### config.mk
export PLATFORM = asap7
export DESIGN_NAME = id_ex_stage_reg
export DESIGN_NICKNAME = d
export VERILOG_FILES = /design/src/rtl/id_ex_stage_reg.sv
export SDC_FILE = /design/constraint.sdc
export NUM_CORES = 1
export LEC_CHECK = 0
export BUFFER_PORTS_ARGS = -buffer_cell BUFx3_ASAP7_75t_R
export CORE_UTILIZATION = 40
export CORNER = BC
export DETAILED_ROUTE_END_ITERATION = 16
export GPL_TIMING_DRIVEN = 0
export PLACE_DENSITY = 0.72
export SKIP_LAST_GASP = 1
export SLEW_MARGIN = 20
export SYNTH_ARGS = -nofsm -noshare
export SYNTH_HDL_FRONTEND = slang
export SYNTH_SLANG_ARGS = --single-unit
export TNS_END_PERCENT = 1
### constraint.sdc
# times in ps, capacitances in fF
create_clock -name clk -period 220 [get_ports clk]
set_input_delay 33 -clock clk [delete_from_list [all_inputs] [get_ports clk]]
set_output_delay 33 -clock clk [all_outputs]
set_load 1 [all_outputs]
### src/rtl/id_ex_stage_reg.sv
// ID/EX pipeline register for the 5-stage MIPS pipeline: latches the decoded control
// bundle and operands, and inserts a bubble on a load-use hazard against EX.
module id_ex_stage_reg #(
  parameter int unsigned DATA_W = 32,
  parameter int unsigned REG_AW = 5
) (
  input  logic              clk,
  input  logic              rst_n,

  input  logic              id_valid,
  input  logic              id_reg_dst,
  input  logic              id_branch,
  input  logic              id_mem_read,
  input  logic              id_mem_to_reg,
  input  logic              id_mem_write,
  input  logic              id_alu_src,
  input  logic              id_reg_write,
  input  logic [1:0]        id_alu_op,
  input  logic              id_uses_rt,
  input  logic [DATA_W-1:0] id_pc4,
  input  logic [DATA_W-1:0] id_rs_data,
  input  logic [DATA_W-1:0] id_rt_data,
  input  logic [DATA_W-1:0] id_imm,
  input  logic [REG_AW-1:0] id_rs,
  input  logic [REG_AW-1:0] id_rt,
  input  logic [REG_AW-1:0] id_rd,

  input  logic              stall,
  input  logic              flush,

  output logic              hazard_stall,

  output logic              ex_valid,
  output logic              ex_reg_dst,
  output logic              ex_branch,
  output logic              ex_mem_read,
  output logic              ex_mem_to_reg,
  output logic              ex_mem_write,
  output logic              ex_alu_src,
  output logic              ex_reg_write,
  output logic [1:0]        ex_alu_op,
  output logic [DATA_W-1:0] ex_pc4,
  output logic [DATA_W-1:0] ex_rs_data,
  output logic [DATA_W-1:0] ex_rt_data,
  output logic [DATA_W-1:0] ex_imm,
  output logic [REG_AW-1:0] ex_rs,
  output logic [REG_AW-1:0] ex_rt,
  output logic [REG_AW-1:0] ex_rd
);

  logic rt_dep;
  logic load_use;

  // A load into $0 never produces a value anyone waits for.
  assign rt_dep   = (ex_rt == id_rs) | (id_uses_rt & (ex_rt == id_rt));
  assign load_use = ex_valid & ex_mem_read & (ex_rt != '0) & id_valid & rt_dep;

  // Under an external hold or a flush the stage is not advancing, so no bubble is needed.
  assign hazard_stall = load_use & ~stall & ~flush;

  always_ff @(posedge clk or negedge rst_n) begin
    if (!rst_n) begin
      ex_valid      <= 1'b0;
      ex_reg_dst    <= 1'b0;
      ex_branch     <= 1'b0;
      ex_mem_read   <= 1'b0;
      ex_mem_to_reg <= 1'b0;
      ex_mem_write  <= 1'b0;
      ex_alu_src    <= 1'b0;
      ex_reg_write  <= 1'b0;
      ex_alu_op     <= '0;
      ex_pc4        <= '0;
      ex_rs_data    <= '0;
      ex_rt_data    <= '0;
      ex_imm        <= '0;
      ex_rs         <= '0;
      ex_rt         <= '0;
      ex_rd         <= '0;
    end else if (flush || (!stall && hazard_stall)) begin
      ex_valid      <= 1'b0;
      ex_reg_dst    <= 1'b0;
      ex_branch     <= 1'b0;
      ex_mem_read   <= 1'b0;
      ex_mem_to_reg <= 1'b0;
      ex_mem_write  <= 1'b0;
      ex_alu_src    <= 1'b0;
      ex_reg_write  <= 1'b0;
      ex_alu_op     <= '0;
      ex_pc4        <= '0;
      ex_rs_data    <= '0;
      ex_rt_data    <= '0;
      ex_imm        <= '0;
      ex_rs         <= '0;
      ex_rt         <= '0;
      ex_rd         <= '0;
    end else if (!stall) begin
      // Controls are qualified by id_valid so an empty ID slot enters EX as a bubble.
      ex_valid      <= id_valid;
      ex_reg_dst    <= id_reg_dst & id_valid;
      ex_branch     <= id_branch & id_valid;
      ex_mem_read   <= id_mem_read & id_valid;
      ex_mem_to_reg <= id_mem_to_reg & id_valid;
      ex_mem_write  <= id_mem_write & id_valid;
      ex_alu_src    <= id_alu_src & id_valid;
      ex_reg_write  <= id_reg_write & id_valid;
      ex_alu_op     <= id_alu_op & {2{id_valid}};
      ex_pc4        <= id_pc4;
      ex_rs_data    <= id_rs_data;
      ex_rt_data    <= id_rt_data;
      ex_imm        <= id_imm;
      ex_rs         <= id_rs;
      ex_rt         <= id_rt;
      ex_rd         <= id_rd;
    end
  end

endmodule
Word level (Yosys, flattened, before mapping)
Index checks and enable logic that the tools add are counted.

Output and inout bits: 154. Input bits: 158. Bits in registers: 153.

Bitwise logic cells: 18. Multiplexer cells: 32. Reduce and logical (&&, ||, !) cells: 4. Equality and inequality tests: 3.

Operators by type and width (count): two-way mux 32 bit (8); two-way mux 5 bit (6); two-way mux 1 bit (16); AND 1 bit (14); == test 5 bit (2); nonzero test 5 bit (1); two-way mux 2 bit (2); AND 2 bit (1); != test 2 x 1 -> 1 bit (second input constant) (1); inverter 1 bit (2); logical AND 1 bit (1); zero test 1 bit (1); logical OR 1 bit (1); bitwise OR 1 bit (1).

Depth between registers and ports, before layout
Gate-level depths: netlist of the first run.

Word-level depth: 9. Mapped depth: 8. Gate-level depth less buffers: 5.

Least setup slack after synthesis of the first run
OpenSTA, ideal clock, no wires.

Kind: register to output. Start point: reg ex_rt[4]. End point: out hazard_stall. Cell stages (with the launch flop): 9. Setup slack: -16.8 ps. Data required time: 187.0 ps. Arrival time: 203.8 ps. Path buffers: 3. Cells stage by stage: DFFASRHQNx1 XNOR2x1 OR5x1 OA21x2 OR5x1 BUFx6f BUFx12f BUFx12f INVx1.

Word-level cells in the longest chain between the ends: 6. Elaborated cells between the ends (all ways): 10. Classes of those cells: eq/ne (2); bitwise (7); reduce/logical (1).

RTL lines: from (decl) (line 47) `output logic [REG_AW-1:0] ex_rt,`; from (signal assigned) (line 112) `ex_rt <= id_rt;`; == test 5 bit or nonzero test 5 bit (tied branches) (line 55, 56); AND 1 bit (on tied branches) (line 55, 56); bitwise OR 1 bit or AND 1 bit (tied branches) (line 55, 56); AND 1 bit * (line 56) `assign load_use = ex_valid & ex_mem_read & (ex_rt != '0) & id_valid & rt_dep;`; AND 1 bit * (2 in series) (line 59) `assign hazard_stall = load_use & ~stall & ~flush;`; to (decl) (line 31) `output logic hazard_stall,`.

Every way passes the cells marked *; elsewhere a longest branch is shown, timed or not.

Worst setup path in the final report of the first run
Start point: reg ex_rt[1]. End point: out hazard_stall.

The elaborated chain is that of the path after synthesis.

==> results of run 1 <==
[area by class of cell]
type | instances | area share, %
clock inverter | 10 | 0.541
buffer | 49 | 3.18
tap | 110 | 2.05
clock buffer | 19 | 2.45
tie | 153 | 4.28
inverter | 155 | 4.34
timing repair buffer | 630 | 32.8
multi-input combinational | 173 | 13.2
sequential | 153 | 37.1
[power by group through the flow]
stage | sequential [mW] | combinational [mW] | clock (mW)
floorplan | 0.789 | 0.163 | 0
CTS | 0.776 | 0.484 | 0.952
global route | 0.778 | 0.546 | 0.979
global placement | 0.792 | 0.380 | 0
finish | 0.776 | 0.526 | 0.938
detailed placement | 0.791 | 0.390 | 0
[cell usage after synthesis (all sizes together)]
| master | count | area share, % |
|---|---|---|
| XNOR2 | 9 | 1.7 |
| OR5 | 2 | 0.26 |
| DFFASRHQN | 153 | 64 |
| AND5 | 1 | 0.13 |
| AO32 | 153 | 20 |
| INV | 155 | 7.5 |
| XOR2 | 1 | 0.18 |
| NAND2 | 2 | 0.19 |
| OA21 | 1 | 0.11 |
| NOR2 | 1 | 0.097 |
| AND2 | 2 | 0.19 |
| BUF | 49 | 5.5 |
| TIEHI | 1 | 0.048 |
| OR4 | 1 | 0.11 |
[cell families (layout without fill, tap and decap cells)]
group           count (synthesis)  in the layout  synth area share, %
simple gates                    9              9                0.983
flops                         153            153                 64.1
compound gates                154            154                 20.0
other cells                     1            153               0.0483
buf+inv                       204            863                 13.0
xor+xnor                       10             10                 1.89
[final timing paths]
path | start | endpoint | slack [ps]
min in group clk | id_imm[6] | ex_imm[6] | 7
max in group asynchronous | rst_n | ex_rs_data[31] | 137
min | rst_n | ex_rs_data[1] | 5
min reg2reg | ex_rs_data[30] | ex_rs_data[30] | 47
max | ex_rt[1] | hazard_stall | -94
max reg2reg | ex_rt[1] | ex_pc4[31] | -49
[what timing repair did]
| action | in CTS | in global routing |
|---|---|---|
| setup buffers | 6 | 1 |
| hold buffers | 230 | 79 |
| setup endpoints to repair | 154 | 154 |
| gates cloned | 0 | 0 |
| endpoints found under the hold margin | 211 | 40 |
| pin swaps | 1 | 1 |
[per-layer routing]
layer | GRT usage, % | up-vias | wire length, um
M7 | 0 | - | 0
M6 | 0 | 0 | 0
M5 | 3.15 | 0 | 116
M4 | 6.48 | 154 | 508
M3 | 24.1 | 943 | 1520
M2 | 23.6 | 4870 | 856
M1 | - | 3308 | -
[worst max-delay path, stage by stage (launching register included)]
cell and delay [ps]:
DFFASRHQNx1 56, XNOR2x1 21, OR5x1 31, OA21x2 14, OR5x1 33, BUFx6f 15, BUFx12f 12, BUFx12f 13
INVx1 7, BUFx3 12
[layout by cell type (no fill, tap or decap), drive strengths merged]
| cell type | count |
|---|---|
| AND2 | 2 |
| AND5 | 1 |
| AO32 | 153 |
| BUF | 698 |
| DFFASRHQN | 153 |
| INV | 165 |
| NAND2 | 2 |
| NOR2 | 1 |
| OA21 | 1 |
| OR4 | 1 |
| OR5 | 2 |
| TIEHI | 153 |
| XNOR2 | 9 |
| XOR2 | 1 |
[stage by stage]
step	instances	setup WS (ps)
after CTS	1372	-92.0
after detailed placement	1107	-43.8
after global routing	1452	-102
final	1452	-93.8
after floorplan	683	-16.8
after global placement	1104	-44.8
==> flow_metrics.env, run 1 <==
export IMPL_status="finished with violations"
export IMPL_violations="setup timing"
export IMPL_yosysSeqAreaShare_pct=64.1
export IMPL_critPathLaunchType="flop"
export IMPL_finalHoldViolCount=0
export IMPL_seqCellArea_um2=58.0
export IMPL_swShare_pct=29.5
export IMPL_hpwl_mm=1.93
export IMPL_io_pins=312
export IMPL_power_density_mw_per_mm2=14300
export IMPL_drc=0
export IMPL_critPathRequiredTime_ps=187
export IMPL_wire_per_inst_um=2.07
export IMPL_layout_setup_ws_ps=-93.8
export IMPL_post_route_min_period_ps=314
export IMPL_rows=55
export IMPL_synthToLayoutAreaGrowth_pct=72.8
export IMPL_maxCapViolCount=0
export IMPL_peakVddDrop_mv=5.80
export IMPL_setup_violations=154
export IMPL_p_int_mw=1.58
export IMPL_syn_area_um2=90.5
export IMPL_multi_input_area_um2=20.7
export IMPL_yosysWarnings=1
export IMPL_die_height_um=17.0
export IMPL_synth_distinct_cells=18
export IMPL_numClockSinks=153
export IMPL_cts_root_buffer="BUFx4"
export IMPL_cp_end_kind="primary output"
export IMPL_finalMaxSlewViolations=0
export IMPL_routed_wl_mm=3.00
export IMPL_worstPathArrival_ps=281
export IMPL_final_area_um2=156
export IMPL_layout_drive_gt1_share_pct=53.9
export IMPL_place_area_um2=129
export IMPL_fmax_mhz=3190
export IMPL_final_setup_tns_ps=-6110
export IMPL_grt_overflow=0
export IMPL_ctsResizeCount=0
export IMPL_cts_tree="done"
export IMPL_clkPwrFrac_pct=41.9
export IMPL_coreArea_um2=223
export IMPL_clk_latency_ps=63
export IMPL_p_seq_share_pct=34.7
export IMPL_antennaDiodeCount=0
export IMPL_num_vias=9275
export IMPL_die_area_um2=290
export IMPL_fin_crit_sh_pct=143
export IMPL_cts_path_max_buffers=2
export IMPL_hp_class="input port to async pin"
export IMPL_r2r_cells=9
export IMPL_grt_pass1_wl_mm=4.27
export IMPL_nNetsFinal=1490
export IMPL_worst_pin_slew_ps=116
export IMPL_portBuffers=311
export IMPL_grt_max_degree=60
export IMPL_power_total_mw=2.24
export IMPL_holdWs_ps=5.50
export IMPL_rsz0062_at_grt="yes"
export IMPL_dr_pass1_iters=4
export IMPL_grt_pass1_vias=8507
export IMPL_drt_iter0_markers=215
export IMPL_syn_inst=531
export IMPL_maxSlewHeadroom_pct=63.7
export IMPL_path_clk_slew_ps=15
export IMPL_yosys_register_bits=153
export IMPL_crit_type="flop to primary output"
export IMPL_grt_util_all_layers_pct=11.6
export IMPL_cts_max_level=4
export IMPL_vias_per_cell=6.39
export IMPL_cts_buffers=17
export IMPL_p_switching_mw=0.662
export IMPL_die_width_um=17.0
export IMPL_fin_worst_skew_ps=5.14
export IMPL_fillerInstances=977
export IMPL_critPathMaxFanout=10
export IMPL_avgSynthCellArea_um2=0.170
export IMPL_pwr_share_comb_pct=23.5
export IMPL_ant_nets=0
export IMPL_start_util_pct=40.6
export IMPL_place_gp_congestion=0.567
export IMPL_final_util_pct=70.1
export IMPL_p_leak_nw=79.6
Power figures use the tool's default switching activity.
==> run 2: changes to the inputs <==
- BUFFER_PORTS_ARGS: -buffer_cell BUFx3_ASAP7_75t_R -> -buffer_cell BUFx2_ASAP7_75t_R
- CORE_MARGIN: default -> 1
- CTS_CLUSTER_DIAMETER: default -> 30
==> run 2 against run 1 <==
The run still ends with setup timing unresolved; power decreased by 0.16%; maximum frequency is 1.3% higher; worst setup slack better by 4.1 ps; register-to-register slack got worse by 9.6 ps; sequential cell count unchanged; clock power increased by 5.3%; global-route usage barely moved; sequential power barely moved; largest power group unchanged; core utilization down 1.9 points; wire length decreased by 1.6%.
==> flow_metrics.env, run 2 (same netlist as run 1, synthesis figures left out) <==
export IMPL_status="finished with violations"
export IMPL_violations="setup timing"
export IMPL_cts_path_max_buffers=2
export IMPL_final_cell_mix="BUFx2, INVx1, DFFASRHQNx1, TIEHIx1, AO32x1"
export IMPL_fin_crit_sh_pct=141
export IMPL_critPathRequiredTime_ps=187
export IMPL_cp_slowest_stage_delay_ps=53
export IMPL_hp_start="id_imm[31]"
export IMPL_drc=0
export IMPL_crit_type="flop to primary output"
export IMPL_cp_slowest_cell="DFFASRHQNx1"
export IMPL_dr_pass1_iters=4
export IMPL_min_to="ex_imm[31]"
export IMPL_critPathLaunchType="flop"
export IMPL_io_pins=312
export IMPL_grt_max_degree=59
export IMPL_numClockSinks=153
export IMPL_seqCellArea_um2=58.0
export IMPL_finalHoldViolCount=0
export IMPL_peakVddDrop_mv=5.93
export IMPL_clk_latency_ps=65
export IMPL_r2r_slack_ps=-58
export IMPL_place_area_um2=124
export IMPL_grt_overflow=0
export IMPL_fmax_mhz=3230
export IMPL_synthToLayoutAreaGrowth_pct=68.0
export IMPL_rsz0062_at_grt="yes"
export IMPL_grt_util_all_layers_pct=11.7
export IMPL_grt_pass1_vias=8357
export IMPL_holdPathStages=4
export IMPL_path_buf_inv=5
export IMPL_holdWs_ps=5.25
export IMPL_rows=55
export IMPL_finalNonFillerCells=1453
export IMPL_vias_per_cell=6.35
export IMPL_multi_input_area_um2=20.7
export IMPL_die_height_um=17.0
export IMPL_maxSlewHeadroom_pct=57.0
export IMPL_layout_drive_gt1_share_pct=54.0
export IMPL_start_util_pct=40.6
export IMPL_r2r_cells=10
export IMPL_ant_nets=0
export IMPL_layout_setup_ws_ps=-89.7
export IMPL_setup_violations=154
export IMPL_wire_per_inst_um=2.03
export IMPL_cts_buffers=17
export IMPL_worstPathArrival_ps=277
export IMPL_final_setup_tns_ps=-6689
export IMPL_cts_root_buffer="BUFx4"
export IMPL_fin_worst_skew_ps=7.00
export IMPL_num_vias=9226
export IMPL_drt_iter0_markers=190
export IMPL_hpwl_mm=1.88
export IMPL_post_route_min_period_ps=310
export IMPL_die_width_um=17.0
export IMPL_layout_commonest_cell="BUFx2"
export IMPL_finalMaxSlewViolations=0
export IMPL_critPathMaxFanout=4
export IMPL_p_leak_nw=72.1
export IMPL_die_area_um2=290
export IMPL_grt_pass1_wl_mm=4.27
export IMPL_cp_end_kind="primary output"
export IMPL_power_density_mw_per_mm2=14700
export IMPL_cts_tree="done"
export IMPL_hp_class="input port to flop"
export IMPL_place_gp_congestion=0.563
export IMPL_nNetsFinal=1488
export IMPL_reg2reg_to="ex_rt_data[18]"
export IMPL_cts_max_level=4
export IMPL_rr_startpoint="ex_rt[3]"
export IMPL_coreArea_um2=223
export IMPL_final_area_um2=152
export IMPL_dpl_cell_count=1106
export IMPL_antennaDiodeCount=0
export IMPL_routed_wl_mm=2.95
export IMPL_path_clk_slew_ps=15
export IMPL_crit_path_cell_trace="XNOR2x2, OR5x1, OA21x2, OR5x1, BUFx6f, BUFx12f, BUFx12f, INVx2, BUFx3"
export IMPL_portBuffers=311
export IMPL_fillerInstances=986
export IMPL_worst_pin_slew_ps=137
export IMPL_crit_family="simple AND/OR/NAND/NOR gates"
export IMPL_maxCapViolCount=0
==> run 2: cell count changes in the layout (fill, tap and decap cells not counted) <==
cell / change
BUFx16f: -1
INVx5: -1
INVx3: -6
BUFx8: +2
BUFx12: -1
INVx4: +7
BUFx3: -310
CKINVDCx5p33: +1
BUFx2: +310
INVx1: -1
INVx2: +1
==> run 2: layout make-up <==
class	instances	share of cell area, %
sequential	153	38.2
timing repair buffer	628	30.5
multi-input combinational	173	13.6
inverter	155	4.47
tie	153	4.40
buffer	49	3.27
clock buffer	21	2.65
tap	110	2.11
clock inverter	11	0.815
==> run 2: per-layer routing <==
layer / wire (um) / vias up / GRT usage (%) / part of all wire [%]
M1: - / 3304 / - / -
M5: 109 / 0 / 2.99 / 3.7
M6: 0 / 0 / 0 / 0
M2: 878 / 4841 / 23.9 / 30
M4: 508 / 139 / 6.88 / 17
M3: 1460 / 942 / 23.8 / 49
M7: 0 / - / 0 / 0
==> run 2: what timing repair did <==
item,4_1_cts,5_1_grt
resized for setup,2,0
hold buffers,231,78
setup buffers,6,0
setup endpoints to repair,154,154
pin swaps,4,0
endpoints found under the hold margin,208,65
==> run 2: worst max-delay path by stage <==
stage | start | end | slack, ps | depth (start not counted)
2_1_floorplan | ex_rt[4] | hazard_stall | -17 | 8
3_3_place_gp | ex_rt[4] | hazard_stall | -46 | 9
3_5_place_dp | ex_rt[4] | hazard_stall | -44 | 9
4_1_cts | ex_rt[3] | hazard_stall | -87 | 9
5_1_grt | ex_rt[3] | hazard_stall | -96 | 9
6_report | ex_rt[3] | hazard_stall | -90 | 9
==> run 2: worst register-to-register path: stages (launching register included) <==
cell and delay (ps):
DFFASRHQNx1 53, XNOR2x2 29, OR5x1 31, OA21x2 14
OR5x1 28, BUFx6f 16, BUFx12f 14, BUFx3 17
BUFx3 24, BUFx12f 18, AO32x1 25
==> run 2: where the power goes <==
part,total [mW],switching [mW],internal [mW]
Combinational,0.472,0.213,0.259
Clock,0.988,0.450,0.538
Sequential,0.776,0.0206,0.755
==> run 2: per-stage QoR <==
step / utilization, % / worst slack (ps) / power [mW]
after floorplan: - / -16.8 / 0.951
after global placement: 55.2 / -45.9 / 1.13
after detailed placement: 55.5 / -44.3 / 1.13
after CTS: 65.6 / -87.1 / 2.20
after global routing: 68.2 / -95.6 / 2.30
final: 68.2 / -89.7 / 2.24
==> run 3: changes to the inputs <==
- CTS_CLUSTER_SIZE: default -> 40
- GPL_ROUTABILITY_DRIVEN: default -> 0
- PLACE_DENSITY: 0.72 -> 0.69
- clock period: 220 -> 300 ps (I/O delays scaled with it)
==> run 3 against run 2 <==
Sequential cell count unchanged; critical path type unchanged; power down 31%; cell area decreased by 7.9%; hold slack worse by 2.8 ps; the run now ends clean; critical path depth down 2; sequential share of layout area is 3.3 points higher; wire length decreased by 9.7%; non-clock buffer count down 156; clock skew shrank 2.3 ps; sequential power down 27%.
==> flow_metrics.env, run 3 (same netlist as run 1, synthesis figures left out) <==
export IMPL_status="complete, no violations"
export IMPL_setup_violations=0
export IMPL_clkPwrFrac_pct=43.8
export IMPL_cts_path_max_buffers=2
export IMPL_layout_drive_gt1_share_pct=47.9
export IMPL_top_usage_layer="M2"
export IMPL_cp_end_kind="primary output"
export IMPL_rsz0062_at_grt="yes"
export IMPL_cts_root_buffer="BUFx4"
export IMPL_multi_input_area_um2=20.7
export IMPL_numClockSinks=153
export IMPL_drt_iter0_markers=188
export IMPL_crit_family="simple AND/OR/NAND/NOR gates"
export IMPL_die_width_um=17.0
export IMPL_fin_crit_sh_pct=99.7
export IMPL_routed_wl_mm=2.67
export IMPL_io_pins=312
export IMPL_cts_tree="done"
export IMPL_path_buf_inv=3
export IMPL_hpwl_mm=1.92
export IMPL_power_density_mw_per_mm2=11000
export IMPL_rr_startpoint="ex_rt[3]"
export IMPL_die_area_um2=290
export IMPL_start_util_pct=40.6
export IMPL_p_seq_share_pct=36.8
export IMPL_finalHoldViolCount=0
export IMPL_fmax_mhz=3340
export IMPL_cts_max_level=4
export IMPL_pwr_share_comb_pct=19.4
export IMPL_grt_pass1_wl_mm=4.06
export IMPL_coreArea_um2=223
export IMPL_finalMaxSlewViolations=0
export IMPL_peakVddDrop_mv=3.95
export IMPL_critPathMaxFanout=3
export IMPL_cpMostUsedCell="OR5x1"
export IMPL_final_setup_tns_ps=0
export IMPL_post_route_min_period_ps=299
export IMPL_vias_per_cell=6.48
export IMPL_drc=0
export IMPL_use_m4_pct=5.89
export IMPL_r2r_slack_ps=16
export IMPL_ant_nets=0
export IMPL_swShare_pct=31.2
export IMPL_critPathLaunchType="flop"
export IMPL_antennaDiodeCount=0
export IMPL_cts_buffers=17
export IMPL_cp_slowest_stage_delay_ps=50
export IMPL_fillerInstances=1121
export IMPL_synthToLayoutAreaGrowth_pct=54.7
export IMPL_maxSlewHeadroom_pct=53.1
export IMPL_num_vias=8400
export IMPL_portBuffers=311
export IMPL_layout_commonest_cell="BUFx2"
export IMPL_power_total_mw=1.55
export IMPL_worst_pin_slew_ps=150
export IMPL_crit_path_cell_trace="XNOR2x2, OR5x1, OA21x2, OR5x1, BUFx10, INVx2, BUFx3"
export IMPL_reg2reg_to="ex_valid"
export IMPL_crit_type="flop to primary output"
export IMPL_r2r_cells=9
export IMPL_hp_class="input port to async pin"
export IMPL_fin_worst_skew_ps=4.70
export IMPL_nNetsFinal=1332
export IMPL_cp_slowest_cell="DFFASRHQNx1"
export IMPL_p_leak_nw=64.0
export IMPL_final_cell_mix="BUFx2, INVx1, DFFASRHQNx1, TIEHIx1, AO32x1"
export IMPL_critPathRequiredTime_ps=255
export IMPL_final_area_um2=140
export IMPL_p_switching_mw=0.482
export IMPL_dr_pass1_iters=4
export IMPL_die_height_um=17.0
export IMPL_grt_pass1_vias=7951
export IMPL_maxCapViolCount=0
export IMPL_grt_use_m3_pct=21.1
export IMPL_grt_max_degree=62
export IMPL_path_clk_slew_ps=14
export IMPL_seqCellArea_um2=58.0
export IMPL_p_int_mw=1.06
export IMPL_wire_per_inst_um=2.06
export IMPL_gr_usage_m2_pct=24.3
export IMPL_clk_latency_ps=62
export IMPL_place_area_um2=124
export IMPL_grt_overflow=0
export IMPL_worstPathArrival_ps=254
export IMPL_grt_util_all_layers_pct=11.0
export IMPL_rows=55
run 3: cell type report:
cell class                      instances  area share [%]
Sequential cell                       153            41.4
Timing Repair Buffer                  474            25.2
Multi-Input combinational cell        173            14.8
Inverter                              155            4.85
Tie cell                              153            4.78
Buffer                                 47            3.22
Clock buffer                           20            2.56
Tap cell                              110            2.29
Clock inverter                         12           0.937
run 3: repair_timing:
item,4_1_cts,5_1_grt
setup buffers,5,1
endpoints found under the hold margin,161,2
gates cloned,1,0
hold buffers,152,2
endpoints found under the setup margin,1,1
gates resized for setup,3,0
pin swaps,4,0
run 3: routing by layer:
metal / vias to the layer above / routed length, um
M7: - / 0
M4: 157 / 463
M1: 2994 / -
M3: 841 / 1230
M2: 4406 / 859
M5: 2 / 114
M6: 0 / 0
run 3: stage by stage:
step | hold WS [ps] | setup slack (ps) | std cells | utilization, %
2_1_floorplan | 28.1 | 51.2 | 683 | -
3_3_place_gp | 45.9 | 22.7 | 1104 | 55.2
3_5_place_dp | 46.2 | 22.9 | 1106 | 55.5
4_1_cts | 0.0199 | -0.402 | 1294 | 62.7
5_1_grt | 4.74 | -7.54 | 1297 | 62.8
6_report | 2.50 | 0.871 | 1297 | 62.8
run 3: worst max path at each step:
| stage | from | to | cells after the start | slack, ps |
|---|---|---|---|---|
| after floorplan | ex_rt[4] | hazard_stall | 8 | 51 |
| after global placement | ex_rt[4] | hazard_stall | 9 | 23 |
| after detailed placement | id_rt[3] | hazard_stall | 10 | 23 |
| after CTS | ex_rt[3] | hazard_stall | 7 | -0.4 |
| after global routing | ex_rt[3] | hazard_stall | 7 | -8 |
| final | ex_rt[3] | hazard_stall | 7 | 0.9 |
run 3: power by group through the flow:
stage	registers (mW)	logic, mW	clock network, mW
6_report	0.569	0.300	0.678
3_3_place_gp	0.581	0.245	0
3_5_place_dp	0.580	0.250	0
2_1_floorplan	0.579	0.119	0
5_1_grt	0.570	0.314	0.709
4_1_cts	0.569	0.297	0.685
